**src/rtl/rect_fill_draw.sv**
```systemverilog
// Filled-rectangle rasteriser feeding the VGA pixel-write port, one pixel per clock.
// Optional screen clipping is enabled with `define RECT_CLIP_EN.
module rect_fill_draw #(
  parameter int                   COORD_W   = 10,
  parameter int                   SIZE_W    = 10,
  parameter int                   COLOUR_W  = 3,
  parameter logic [COLOUR_W-1:0]  BG_COLOUR = '0,
  parameter int                   SCREEN_W  = 160,
  parameter int                   SCREEN_H  = 120
) (
  input  logic                clk,
  input  logic                resetn,
  input  logic                start,
  input  logic [COORD_W-1:0]  x_in,
  input  logic [COORD_W-1:0]  y_in,
  input  logic [SIZE_W-1:0]   w_in,
  input  logic [SIZE_W-1:0]   h_in,
  input  logic [COLOUR_W-1:0] colour_in,
  input  logic                erase,
  output logic                busy,
  output logic                done,
  output logic                writeEn,
  output logic [COORD_W-1:0]  x_out,
  output logic [COORD_W-1:0]  y_out,
  output logic [COLOUR_W-1:0] colour
);

`ifdef RECT_CLIP_EN
  localparam bit CLIP_EN = 1'b1;
`else
  localparam bit CLIP_EN = 1'b0;
`endif

  typedef enum logic [1:0] {IDLE, DRAW, DONE} state_t;

  state_t                state_q;
  logic [COORD_W-1:0]    x0_q, y0_q;
  logic [SIZE_W-1:0]     w_q, h_q, cx_q, cy_q;
  logic [COLOUR_W-1:0]   colour_q;
  logic                  busy_q, done_q, we_q;

  // Clipping compares the unwrapped sum so pixels past the right/bottom edge never alias back on screen.
  function automatic logic on_screen(input logic [COORD_W-1:0] xb, input logic [SIZE_W-1:0] dx,
                                     input logic [COORD_W-1:0] yb, input logic [SIZE_W-1:0] dy);
    logic [COORD_W:0] sx, sy;
    sx = {1'b0, xb} + (COORD_W+1)'(dx);
    sy = {1'b0, yb} + (COORD_W+1)'(dy);
    return !CLIP_EN || ((sx < (COORD_W+1)'(SCREEN_W)) && (sy < (COORD_W+1)'(SCREEN_H)));
  endfunction

  always_ff @(posedge clk or negedge resetn) begin
    if (!resetn) begin
      state_q  <= IDLE;
      x0_q     <= '0;
      y0_q     <= '0;
      w_q      <= '0;
      h_q      <= '0;
      cx_q     <= '0;
      cy_q     <= '0;
      colour_q <= '0;
      busy_q   <= 1'b0;
      done_q   <= 1'b0;
      we_q     <= 1'b0;
    end else begin
      case (state_q)
        IDLE: begin
          if (start) begin
            w_q    <= w_in;
            h_q    <= h_in;
            busy_q <= 1'b1;
            if (w_in == '0 || h_in == '0) begin
              state_q <= DONE;
              done_q  <= 1'b1;
            end else begin
              // Origin is only taken for real draws so x_out/y_out keep the last drawn pixel otherwise.
              state_q  <= DRAW;
              x0_q     <= x_in;
              y0_q     <= y_in;
              cx_q     <= '0;
              cy_q     <= '0;
              colour_q <= erase ? BG_COLOUR : colour_in;
              we_q     <= on_screen(x_in, '0, y_in, '0);
            end
          end
        end
        DRAW: begin
          if (cx_q == w_q - SIZE_W'(1)) begin
            if (cy_q == h_q - SIZE_W'(1)) begin
              // Counters hold on the final pixel so the coordinate outputs keep it.
              state_q <= DONE;
              we_q    <= 1'b0;
              done_q  <= 1'b1;
            end else begin
              cx_q <= '0;
              cy_q <= cy_q + SIZE_W'(1);
              we_q <= on_screen(x0_q, '0, y0_q, cy_q + SIZE_W'(1));
            end
          end else begin
            cx_q <= cx_q + SIZE_W'(1);
            we_q <= on_screen(x0_q, cx_q + SIZE_W'(1), y0_q, cy_q);
          end
        end
        DONE: begin
          state_q <= IDLE;
          done_q  <= 1'b0;
          busy_q  <= 1'b0;
        end
        default: state_q <= IDLE;
      endcase
    end
  end

  assign busy    = busy_q;
  assign done    = done_q;
  assign writeEn = we_q;
  assign colour  = colour_q;
  assign x_out   = x0_q + COORD_W'(cx_q);
  assign y_out   = y0_q + COORD_W'(cy_q);

endmodule

```
**config.mk**
```make
export PLATFORM = asap7
export DESIGN_NAME = rect_fill_draw
export DESIGN_NICKNAME = d
export VERILOG_FILES = /design/src/rtl/rect_fill_draw.sv
export SDC_FILE = /design/constraint.sdc
export NUM_CORES = 1
export LEC_CHECK = 0
export BUFFER_PORTS_ARGS = -buffer_cell BUFx2_ASAP7_75t_R
export CORE_MARGIN = 1
export CORE_UTILIZATION = 30
export CORNER = BC
export CTS_CLUSTER_SIZE = 14
export DETAILED_ROUTE_END_ITERATION = 8
export PLACE_DENSITY = 0.52
export SYNTH_ARGS = -nofsm -noshare
export SYNTH_HDL_FRONTEND = slang
export SYNTH_SLANG_ARGS = --single-unit
```
**constraint.sdc**
```tcl
# times in ps, capacitances in fF
create_clock -name clk -period 620 [get_ports clk]
set_input_delay 124 -clock clk [delete_from_list [all_inputs] [get_ports clk]]
set_output_delay 124 -clock clk [all_outputs]
set_load 2 [all_outputs]
```
## Yosys cells after proc, flatten, opt, wreduce, memory -nomap -nowiden

Cells that the tools add are included.

| operators by class | value |
|---|---|
| reductions and logical operators | 15 |
| muxes and demuxes | 26 |
| bitwise gates (word level) | 1 |
| equal/unequal tests | 11 |
| add/subtract/negate cells | 6 |

Operators with widths:

| kind | count |
|---|---|
| $mux W10 | 6 |
| $pmux W10 S2 | 2 |
| $add A10 B1 Y10 const B | 2 |
| $add A10 B10 Y10 | 2 |
| $eq A10 B10 Y1 | 2 |
| $logic_not A10 Y1 | 2 |
| $sub A10 B1 Y10 const B | 2 |
| $ne A2 B2 Y1 const B | 6 |
| $reduce_and A5 Y1 | 2 |
| $mux W1 | 9 |
| $reduce_and A3 Y1 | 3 |
| $mux W2 | 4 |
| $pmux W1 S2 | 2 |
| $pmux W2 S2 | 1 |
| $reduce_and A2 Y1 | 2 |
| $reduce_and A4 Y1 | 1 |
| $reduce_bool A2 Y1 | 2 |
| $mux W3 | 1 |
| $ne A3 B3 Y1 const B | 1 |
| $pmux W1 S3 | 1 |
| $reduce_bool A3 Y1 | 1 |
| $eq A2 B1 Y1 const B | 1 |
| $eq A2 B2 Y1 const B | 1 |
| $logic_not A2 Y1 | 1 |
| other kinds (2) | 2 |

| storage, ports and cells | value |
|---|---|
| input bits | 47 |
| output and inout port bits | 26 |
| flip-flop bits (word level) | 68 |
| logic and storage cells | 70 |

## Depth between registers and ports, before layout

Gate-level depths: netlist of the first run.

| logic depth | value |
|---|---|
| depth in word-level cells | 5 |
| depth in mapped cells | 11 |
| mapped depth without buffers | 10 |

## Worst setup path before layout of the first run

Ideal clock, no wire load.

| timing path | value |
|---|---|
| path type | register to output |
| from | register cx_q[1] |
| to | output x_out[8] |
| data required time | 496.0 ps |
| path buffers | 1 |
| data arrival time | 264.6 ps |
| stages on the path, launching flop included | 12 |
| path slack | 231.4 ps |
| cell sequence | DFFASRHQNx1 BUFx2 OA22x2 OR2x2 MAJx2 INVx1 FAx1 MAJx2 MAJx2 MAJx2 MAJx2 XNOR2x2 |

| between the ends | value |
|---|---|
| longest elaborated chain between the ends | 1 |

RTL lines:

| what | line | source |
|---|---|---|
| start, declared | 38 | `logic [SIZE_W-1:0] w_q, h_q, cx_q, cy_q;` |
| start signal, assigned | 99 | `cx_q <= cx_q + SIZE_W'(1);` |
| $add A10 B10 Y10 | 117 | `assign x_out = x0_q + COORD_W'(cx_q);` |
| end, declared | 23 | `output logic [COORD_W-1:0] x_out,` |

No other way between the ends.

## Worst setup path in the final report of the first run

| timing path | value |
|---|---|
| from | register cy_q[0] |
| to | output y_out[8] |

| between the ends | value |
|---|---|
| longest elaborated chain between the ends | 1 |

RTL lines:

| what | line | source |
|---|---|---|
| start, declared | 38 |  |
| start signal, assigned | 95 | `cy_q <= cy_q + SIZE_W'(1);` |
| $add A10 B10 Y10 | 118 | `assign y_out = y0_q + COORD_W'(cy_q);` |
| end, declared | 24 | `output logic [COORD_W-1:0] y_out,` |

No other way between the ends.

==> impl_metrics.tcl, run 1 <==
set metrics [dict create \
    avgSynthCellArea_um2 0.142 \
    diodes 0 \
    endpoint_kind "output port" \
    maxSlewHeadroom_pct 25.7 \
    cts_tree "built" \
    reg2reg_depth 6 \
    hold_viol 0 \
    grt_start_max_net_pins 69 \
    hold_depth 1 \
    antenna_left 0 \
    worst_ep_arrival_time_ps 342 \
    synth.largest_area_cell "DFFASRHQNx1" \
    gp_congestion 0.559 \
    timing.max_cap.violations 0 \
    syn_inst 477 \
    crit_top_cell "MAJx2" \
    hold_buffers 0 \
    first_pass_iters 4 \
    period_needed_ps 466 \
    worst_pin_slew_ps 238 \
    critPathLaunchType "flop" \
    hold_class "reg -> reg" \
    wl_um 1420 \
    power.switching_mw 0.245 \
    ys_seq_elements 68 \
    cts_resized 0 \
    pwr-share-seq_pct 32.3 \
    syn_to_final_growth_pct 16.7 \
    synth_area_leaders "DFFASRHQNx1 (38%), AO21x1 (7.9%), NOR2x1 (5.8%)" \
    grtUsageTotal_pct 6.12 \
    rsz0062_at_grt "no" \
    slowest_stage "DFFASRHQNx1" \
    syn_area_um2 67.6 \
    dieHeight_um 17.0 \
    cts_buffer_depth 2 \
    drc 0 \
    die_x_um 17.0 \
    min_period_over_period_pct 75.1 \
    switching_share_pct 34.7 \
    io_pins 73 \
    grt_pass1_vias 4544 \
    critical_path.max_stage_delay_ps 69 \
    drt_iter0_drc 157 \
    drive_gt1_share_pct 35.0 \
    p_per_area_nw_per_um2 8950 \
    grt_pass1_wl_um 2240 \
    cp.depth 11 \
    power_frac_comb_pct 45.9 \
    setup_viol 0 \
    p_clk_share_pct 21.8 \
    synth_cell_type_count 42 \
    synth-seq-area-share_pct 38.1 \
    start_util_pct 30.4 \
    fmax_mhz 2150 \
    cts.sinks 68 \
    path_delay_family "adder cells" \
    finalClockSkew_ps 2.69 \
    nets 648 \
    die-area_um2 290 \
    core_area_um2 222 \
    vias_per_cell 6.66 \
    cts-root-buf "BUFx4" \
    num_rows 55 \
    clock_latency_ps 47 \
    criticalPathCategory "reg -> out" \
    vias 4744 \
    cp_num_buf_inv 2 \
    ir_drop_uv 1930 \
    dpl_cell_area_um2 76.7 \
    fill_cells 1092 \
    wire_per_inst_um 1.99 \
    worstPathCellList "OA22x2 > OR2x2 > MAJx2 > INVx1 > FAx1 > MAJx2 > MAJx2 > MAJx2 > MAJx2 > XNOR2x2 > BUFx2" \
    final_area_um2 78.9 \
    synth_top_area_share_pct 38.1 \
    status "completed" \
    whs_ps 42.0 \
    post-cts-setup-buffers 0 \
    overflow 0 \
    yosys_warnings 1 \
    worstPathRequired_ps 496 \
    cts_buffers 9 \
    io_buffers 72 \
    hpwl_um 1060 \
    cts.htree.levels 3 \
    p_leak_nw 42.7 \
    path_max_fanout 10 \
    p_int_mw 0.461 \
    clkTransAtPathRegs_ps 18 \
    tns_ps 0 \
    maxSlewViolCount 0 \
]
[path summary, 6_finish.rpt]
check                            from         to  slack (ps)
setup / recovery              cy_q[0]   y_out[8]         154
hold / removal                   busy       busy          42
setup reg to reg           state_q[0]  colour[1]         310
hold reg to reg                  busy       busy          42
max in group asynchronous      resetn    y0_q[6]         453
min in group asynchronous      resetn     w_q[6]         128
[cells by family (layout without fill, tap and decap cells)]
group	after synthesis	after routing	share of synthesized area, %
AOI/OAI and AO/OA	119	119	18.5
xor gates and xnor gates	48	48	11.4
adders and majority gates	22	22	4.70
buffers and inverters	72	130	6.32
DFF	68	68	38.1
other	1	68	0.0647
and+or+nand+nor	147	147	20.9
[cell type report]
type,count,area (µm²),share of cell area (%)
Timing Repair Buffer,74,5.42,6.87
Inverter,40,1.75,2.22
Clock buffer,15,2.16,2.73
Tie cell,68,2.97,3.77
Tap cell,110,3.21,4.07
Multi-Input combinational cell,336,37.5,47.6
Clock inverter,1,0.0729,0.0924
Sequential cell,68,25.8,32.7
[worst reg2reg max path, delay by kind of cell (launching register included)]
family | cells | stage delay (ps)
DFF | 1 | 61
and+or+nand+nor | 3 | 129
AOI/OAI and AO/OA | 1 | 12
buffers and inverters | 2 | 94
[cells in the mapped netlist]
| library cell | number |
|---|---|
| NOR3x1 | 2 |
| MAJx2 | 18 |
| OR3x1 | 16 |
| OR5x2 | 1 |
| OA21x2 | 10 |
| XNOR2x2 | 24 |
| AND4x1 | 4 |
| TIEHIx1 | 1 |
| BUFx3 | 5 |
| AND5x1 | 3 |
| BUFx2 | 25 |
| OR4x1 | 13 |
| AND3x1 | 13 |
| OAI22x1 | 4 |
| AO32x1 | 10 |
| OA22x2 | 4 |
| NOR2x1 | 45 |
| OA211x2 | 11 |
| OR2x2 | 9 |
| AOI211x1 | 3 |
| OAI21x1 | 8 |
| NAND3x1 | 3 |
| AND2x4 | 1 |
| DFFASRHQNx1 | 68 |
| INVx1 | 40 |
| OR4x2 | 1 |
| AO21x1 | 61 |
| OR5x1 | 3 |
| XOR2x2 | 23 |
| AOI22x1 | 1 |
| AND2x2 | 15 |
| AND5x2 | 1 |
| AO211x2 | 1 |
| FAx1 | 4 |
| AND3x4 | 1 |
| NAND2x1 | 15 |
| OR3x2 | 1 |
| AOI21x1 | 5 |
| XNOR2x1 | 1 |
| BUFx4f | 1 |
| AO221x1 | 1 |
| BUFx6f | 1 |
[stage by stage]
step	utilization, %	setup WS, ps	power (mW)	std cells
finish	35.5	154	0.707	712
global route	35.5	143	0.733	712
CTS	35.5	153	0.713	712
detailed placement	34.5	208	0.558	696
global placement	34.5	211	0.556	696
floorplan	-	231	0.498	544
[cell usage in the layout, fill, tap and decap left out, drive strengths merged, types with 5 or more instances in the layout]
master	n
BUF	89
DFFASRHQN	68
TIEHI	68
AO21	61
NOR2	45
INV	41
XNOR2	25
XOR2	23
MAJ	18
OR3	17
AND2	16
NAND2	15
AND3	14
OR4	14
OA211	11
OA21	10
AO32	10
OR2	9
OAI21	8
AOI21	5
[metal layers]
metal,wire length [µm],vias up,share of wire (%),track usage (%)
M6,0,0,0,0
M7,0,-,0,0
M3,726,222,51,12.6
M4,79,64,5.6,1.42
M2,540,2656,38,13.2
M5,74,0,5.2,2.71
M1,-,1802,-,-
[sequential cells by signal (all words and copies together) (netlist names)]
signal	count
cx_q	10
cy_q	10
h_q	10
w_q	10
x0_q	10
y0_q	10
colour	3
state_q	2
busy	1
done	1
writeEn	1
[power by group through the flow]
stage | combinational, mW | sequential [mW] | clock, mW
6_report | 0.324 | 0.229 | 0.154
5_1_grt | 0.338 | 0.233 | 0.163
3_5_place_dp | 0.325 | 0.233 | 0
3_3_place_gp | 0.325 | 0.232 | 0
2_1_floorplan | 0.300 | 0.198 | 0
4_1_cts | 0.327 | 0.229 | 0.157
Power figures use the tool's default switching activity.
==> inputs of run 2 (changes only) <==
clock period = 465 ps   (was 620 ps; I/O delays follow)
==> impl_metrics.tcl, run 2 (synthesis results as in run 1) <==
set metrics [dict create \
    finalClockSkew_ps 3.26 \
    drt-m2-wl_um 533 \
    final_common_cell "BUFx2" \
    min_period_over_period_pct 92.9 \
    io_buffers 72 \
    period_needed_ps 432 \
    drt_iter0_drc 141 \
    wl_um 1410 \
    hold_viol 0 \
    timing.max_cap.violations 0 \
    core_area_um2 222 \
    hold_depth 1 \
    clkTransAtPathRegs_ps 18 \
    num_rows 55 \
    path_delay_family "adder cells" \
    hold_end "busy" \
    ir_drop_uv 2660 \
    slowest_stage "DFFASRHQNx1" \
    reg2reg_slack_ps 171 \
    rsz0062_at_grt "no" \
    vias_per_cell 6.61 \
    cts_tree "built" \
    first_pass_iters 3 \
    diodes 0 \
    p_leak_nw 42.5 \
    reg2reg_depth 7 \
    critical_path.max_stage_delay_ps 68 \
    maxSlewViolCount 0 \
    p_per_area_nw_per_um2 11700 \
    m4_length_um 78 \
    critPathLaunchType "flop" \
    layout_common_cells "BUFx2 (73), DFFASRHQNx1 (68), TIEHIx1 (68)" \
    worstPathCellList "OA22x2 > OR2x2 > MAJx2 > INVx1 > FAx1 > MAJx2 > MAJx2 > MAJx2 > MAJx2 > XNOR2x2 > BUFx2" \
    nets 650 \
    cts-root-buf "BUFx4" \
    cts_buffer_depth 2 \
    timing.final.ws_setup_ps 32.9 \
    antenna_left 0 \
    maxSlewHeadroom_pct 55.1 \
    cp.depth 11 \
    grt_pass1_vias 4596 \
    cts_buffers 9 \
    setup_viol 0 \
    path_max_fanout 8 \
    grt_start_max_net_pins 41 \
    overflow 0 \
    grtUsageTotal_pct 6.09 \
    io_pins 73 \
    die_x_um 17.0 \
    hold_class "reg -> reg" \
    grt_pass1_wl_um 2240 \
    worst_ep_arrival_time_ps 339 \
    dpl_cell_area_um2 76.9 \
    endpoint_kind "output port" \
    r2r_end "cx_q[1]" \
    fmax_mhz 2310 \
    dieHeight_um 17.0 \
    clock_latency_ps 48 \
    reg2reg_from "cy_q[4]" \
    vias 4718 \
    cts.sinks 68 \
    hold_start "busy" \
    worst_pin_slew_ps 144 \
    cp_num_buf_inv 2 \
    drive_gt1_share_pct 35.3 \
    wl_m3_um 736 \
    syn_to_final_growth_pct 16.5 \
    crit_top_cell "MAJx2" \
    pre_cts_slack_ps 85.3 \
    hpwl_um 1090 \
    wire_per_inst_um 1.98 \
    post-cts-setup-buffers 0 \
    hold_buffers 0 \
    drc 0 \
    tns_ps 0 \
    criticalPathCategory "reg -> out" \
    cts.htree.levels 3 \
    final_area_um2 78.8 \
    gp_congestion 0.557 \
    cts_resized 0 \
    die-area_um2 290 \
    status "completed" \
    worstPathRequired_ps 372 \
    start_util_pct 30.4 \
]
-- run 2: changes by cell type in the layout (fill, tap and decap cells not counted) --
| cell | change |
|---|---|
| BUFx12 | -3 |
| BUFx3 | +2 |
| BUFx8 | +2 |
| INVx4 | +1 |
-- run 2: final cells by class --
cell class,instances,area [µm²]
Fill cell,1124,143
Clock buffer,14,1.81
Timing Repair Buffer,76,5.60
Clock inverter,2,0.160
Inverter,40,1.75
Tie cell,68,2.97
Multi-Input combinational cell,336,37.5
Sequential cell,68,25.8
Tap cell,110,3.21
-- run 2: how the worst max path moves through the flow --
| stage | endpoint | from | slack (ps) |
|---|---|---|---|
| after floorplan | x_out[8] | cx_q[1] | 107 |
| after global routing | y_out[8] | cy_q[1] | 21 |
| after global placement | x_out[8] | cx_q[1] | 88 |
| final | y_out[8] | cy_q[1] | 33 |
| after CTS | y_out[8] | cy_q[1] | 30 |
| after detailed placement | y_out[8] | cy_q[1] | 85 |
-- run 2: where the power goes --
group          leakage, nW  switching, mW  total, mW  internal, mW
Sequential            7.86         0.0747      0.301         0.226
Combinational         33.1          0.170      0.438         0.268
Clock                 1.60         0.0834      0.183        0.0992
Total                 42.5          0.328      0.921         0.594
-- run 2: metal layers --
metal  up-vias  part of all wire, %  track usage [%]
M3         197                   52             13.0
M4          65                  5.5             1.50
M6           0                    0                0
M5           0                  4.6             2.45
M2        2649                   38             12.7
M7           -                    0                0
M1        1807                    -                -
-- run 2: stage by stage --
step                total power [mW]  util [%]  cells  hold slack [ps]
floorplan                      0.664         -    544             38.5
global placement               0.744      34.6    698             41.9
global route                   0.956      35.5    714             43.6
detailed placement             0.747      34.6    698             41.6
CTS                            0.931      35.5    714             42.4
finish                         0.921      35.5    714             42.1
==> inputs of run 3 (changes only) <==
ABC_CLOCK_PERIOD_IN_PS = 542   (was default)
clock period = 542 ps   (was 465 ps; I/O delays follow)
==> impl_metrics.tcl, run 3 (synthesis results as in run 1) <==
set metrics [dict create \
    status "completed" \
    post-cts-setup-buffers 0 \
    hold_depth 1 \
    stdcell_count 712 \
    hpwl_um 1080 \
    worstPathRequired_ps 434 \
    grt_start_max_net_pins 42 \
    maxSlewViolCount 0 \
    hold_class "reg -> reg" \
    hold_viol 0 \
    grtUsageTotal_pct 6.06 \
    crit_top_cell "MAJx2" \
    syn_to_final_growth_pct 16.1 \
    p_leak_nw 42.2 \
    slowest_stage "DFFASRHQNx1" \
    critical_path.max_stage_delay_ps 69 \
    p_per_area_nw_per_um2 9850 \
    wl_um 1400 \
    power_frac_comb_pct 47.9 \
    cts_buffers 9 \
    switching_share_pct 36.0 \
    io_buffers 72 \
    cts_resized 0 \
    num_rows 55 \
    fmax_mhz 2230 \
    cts-root-buf "BUFx4" \
    min_period_over_period_pct 82.7 \
    p_int_mw 0.494 \
    cts_tree "built" \
    overflow 0 \
    rsz0062_at_grt "no" \
    path_max_fanout 10 \
    wl_m3_um 712 \
    cp.depth 11 \
    diodes 0 \
    clkTransAtPathRegs_ps 17 \
    first_pass_iters 4 \
    hold_buffers 0 \
    placed_cells 697 \
    power.switching_mw 0.279 \
    gp_congestion 0.559 \
    finalPower_mw 0.773 \
    ir_drop_uv 1990 \
    drive_gt1_share_pct 35.0 \
    die-area_um2 290 \
    drt_iter0_drc 156 \
    io_pins 73 \
    path_delay_family "adder cells" \
    core_area_um2 222 \
    cts.htree.levels 3 \
    worst_ep_arrival_time_ps 340 \
    period_needed_ps 448 \
    setup_viol 0 \
    p_clk_share_pct 18.4 \
    grt_pass1_vias 4596 \
    criticalPathCategory "reg -> out" \
    drt-m2-wl_um 540 \
    tns_ps 0 \
    endpoint_kind "output port" \
    pwr-share-seq_pct 33.7 \
    critPathLaunchType "flop" \
    wire_per_inst_um 1.96 \
    start_util_pct 30.4 \
    layout_common_cells "BUFx2 (72), DFFASRHQNx1 (68), TIEHIx1 (68)" \
    cp_num_buf_inv 2 \
    maxSlewHeadroom_pct 49.7 \
    vias 4716 \
    final_common_cell "BUFx2" \
    nets 649 \
    antenna_left 0 \
    finish.utilization_pct 35.3 \
    timing.max_cap.violations 0 \
    whs_ps 43.4 \
    clock_latency_ps 48 \
    finalClockSkew_ps 3.43 \
    grt_pass1_wl_um 2230 \
    m4_length_um 77 \
    cts_buffer_depth 2 \
    vias_per_cell 6.62 \
    die_x_um 17.0 \
    reg2reg_depth 6 \
    drc 0 \
    dieHeight_um 17.0 \
    cts.sinks 68 \
    worstPathCellList "OA22x2 > OR2x2 > MAJx2 > INVx1 > FAx1 > MAJx2 > MAJx2 > MAJx2 > MAJx2 > XNOR2x2 > BUFx2" \
    worst_pin_slew_ps 161 \
    fill_cells 1076 \
]
==> run 3: cell types whose count changed in the layout (fill, tap and decap cells not counted) <==
cell | previous run | this run
INVx3 | 1 | 2
BUFx2 | 73 | 72
BUFx3 | 4 | 3
BUFx12 | 2 | 1
==> run 3: per-stage QoR <==
| stage | worst slack, ps | instance area [µm²] |
|---|---|---|
| global placement | 148 | 76.8 |
| finish | 94.0 | 78.5 |
| detailed placement | 147 | 76.8 |
| CTS | 91.8 | 78.5 |
| floorplan | 169 | 70.6 |
| global route | 83.5 | 78.5 |
==> run 3: final timing paths <==
| path | startpoint | endpoint | slack [ps] |
|---|---|---|---|
| max | cy_q[0] | y_out[8] | 94 |
| min | busy | busy | 43 |
| max reg2reg | state_q[0] | x0_q[2] | 238 |
| min reg2reg | busy | busy | 43 |
| max in group asynchronous | resetn | w_q[7] | 385 |
| min in group asynchronous | resetn | w_q[2] | 77 |
==> run 3: power groups by stage <==
stage	clock, mW	combinational (mW)	sequential [mW]
final	0.142	0.370	0.260
after global routing	0.151	0.388	0.265
after CTS	0.146	0.374	0.261
after detailed placement	0	0.373	0.266
after global placement	0	0.372	0.264
after floorplan	0	0.343	0.226
==> run 3: final cells by class <==
type                       instances  area (µm²)  share of cell area (%)
timing repair buffer              75        5.51                    7.02
multi-input combinational        336        37.5                    47.8
tie                               68        2.97                    3.79
sequential                        68        25.8                    32.8
inverter                          40        1.75                    2.23
clock buffer                      12        1.50                    1.91
tap                              110        3.21                    4.09
clock inverter                     3       0.233                   0.297
==> run 3: worst register-to-register path, stage delays in order, from the launching register on <==
cell and delay [ps]:
DFFASRHQNx1 61, AND3x1 24, BUFx3 45, AND3x1 88, BUFx3 50, NOR2x1 16
AO21x1 17
==> run 3: per-layer routing <==
metal,vias up,track usage [%],part of all wire (%)
M6,0,0,0
M5,0,2.34,4.7
M1,1804,-,-
M3,195,12.7,51
M7,-,0,0
M2,2651,12.8,39
M4,66,1.79,5.5
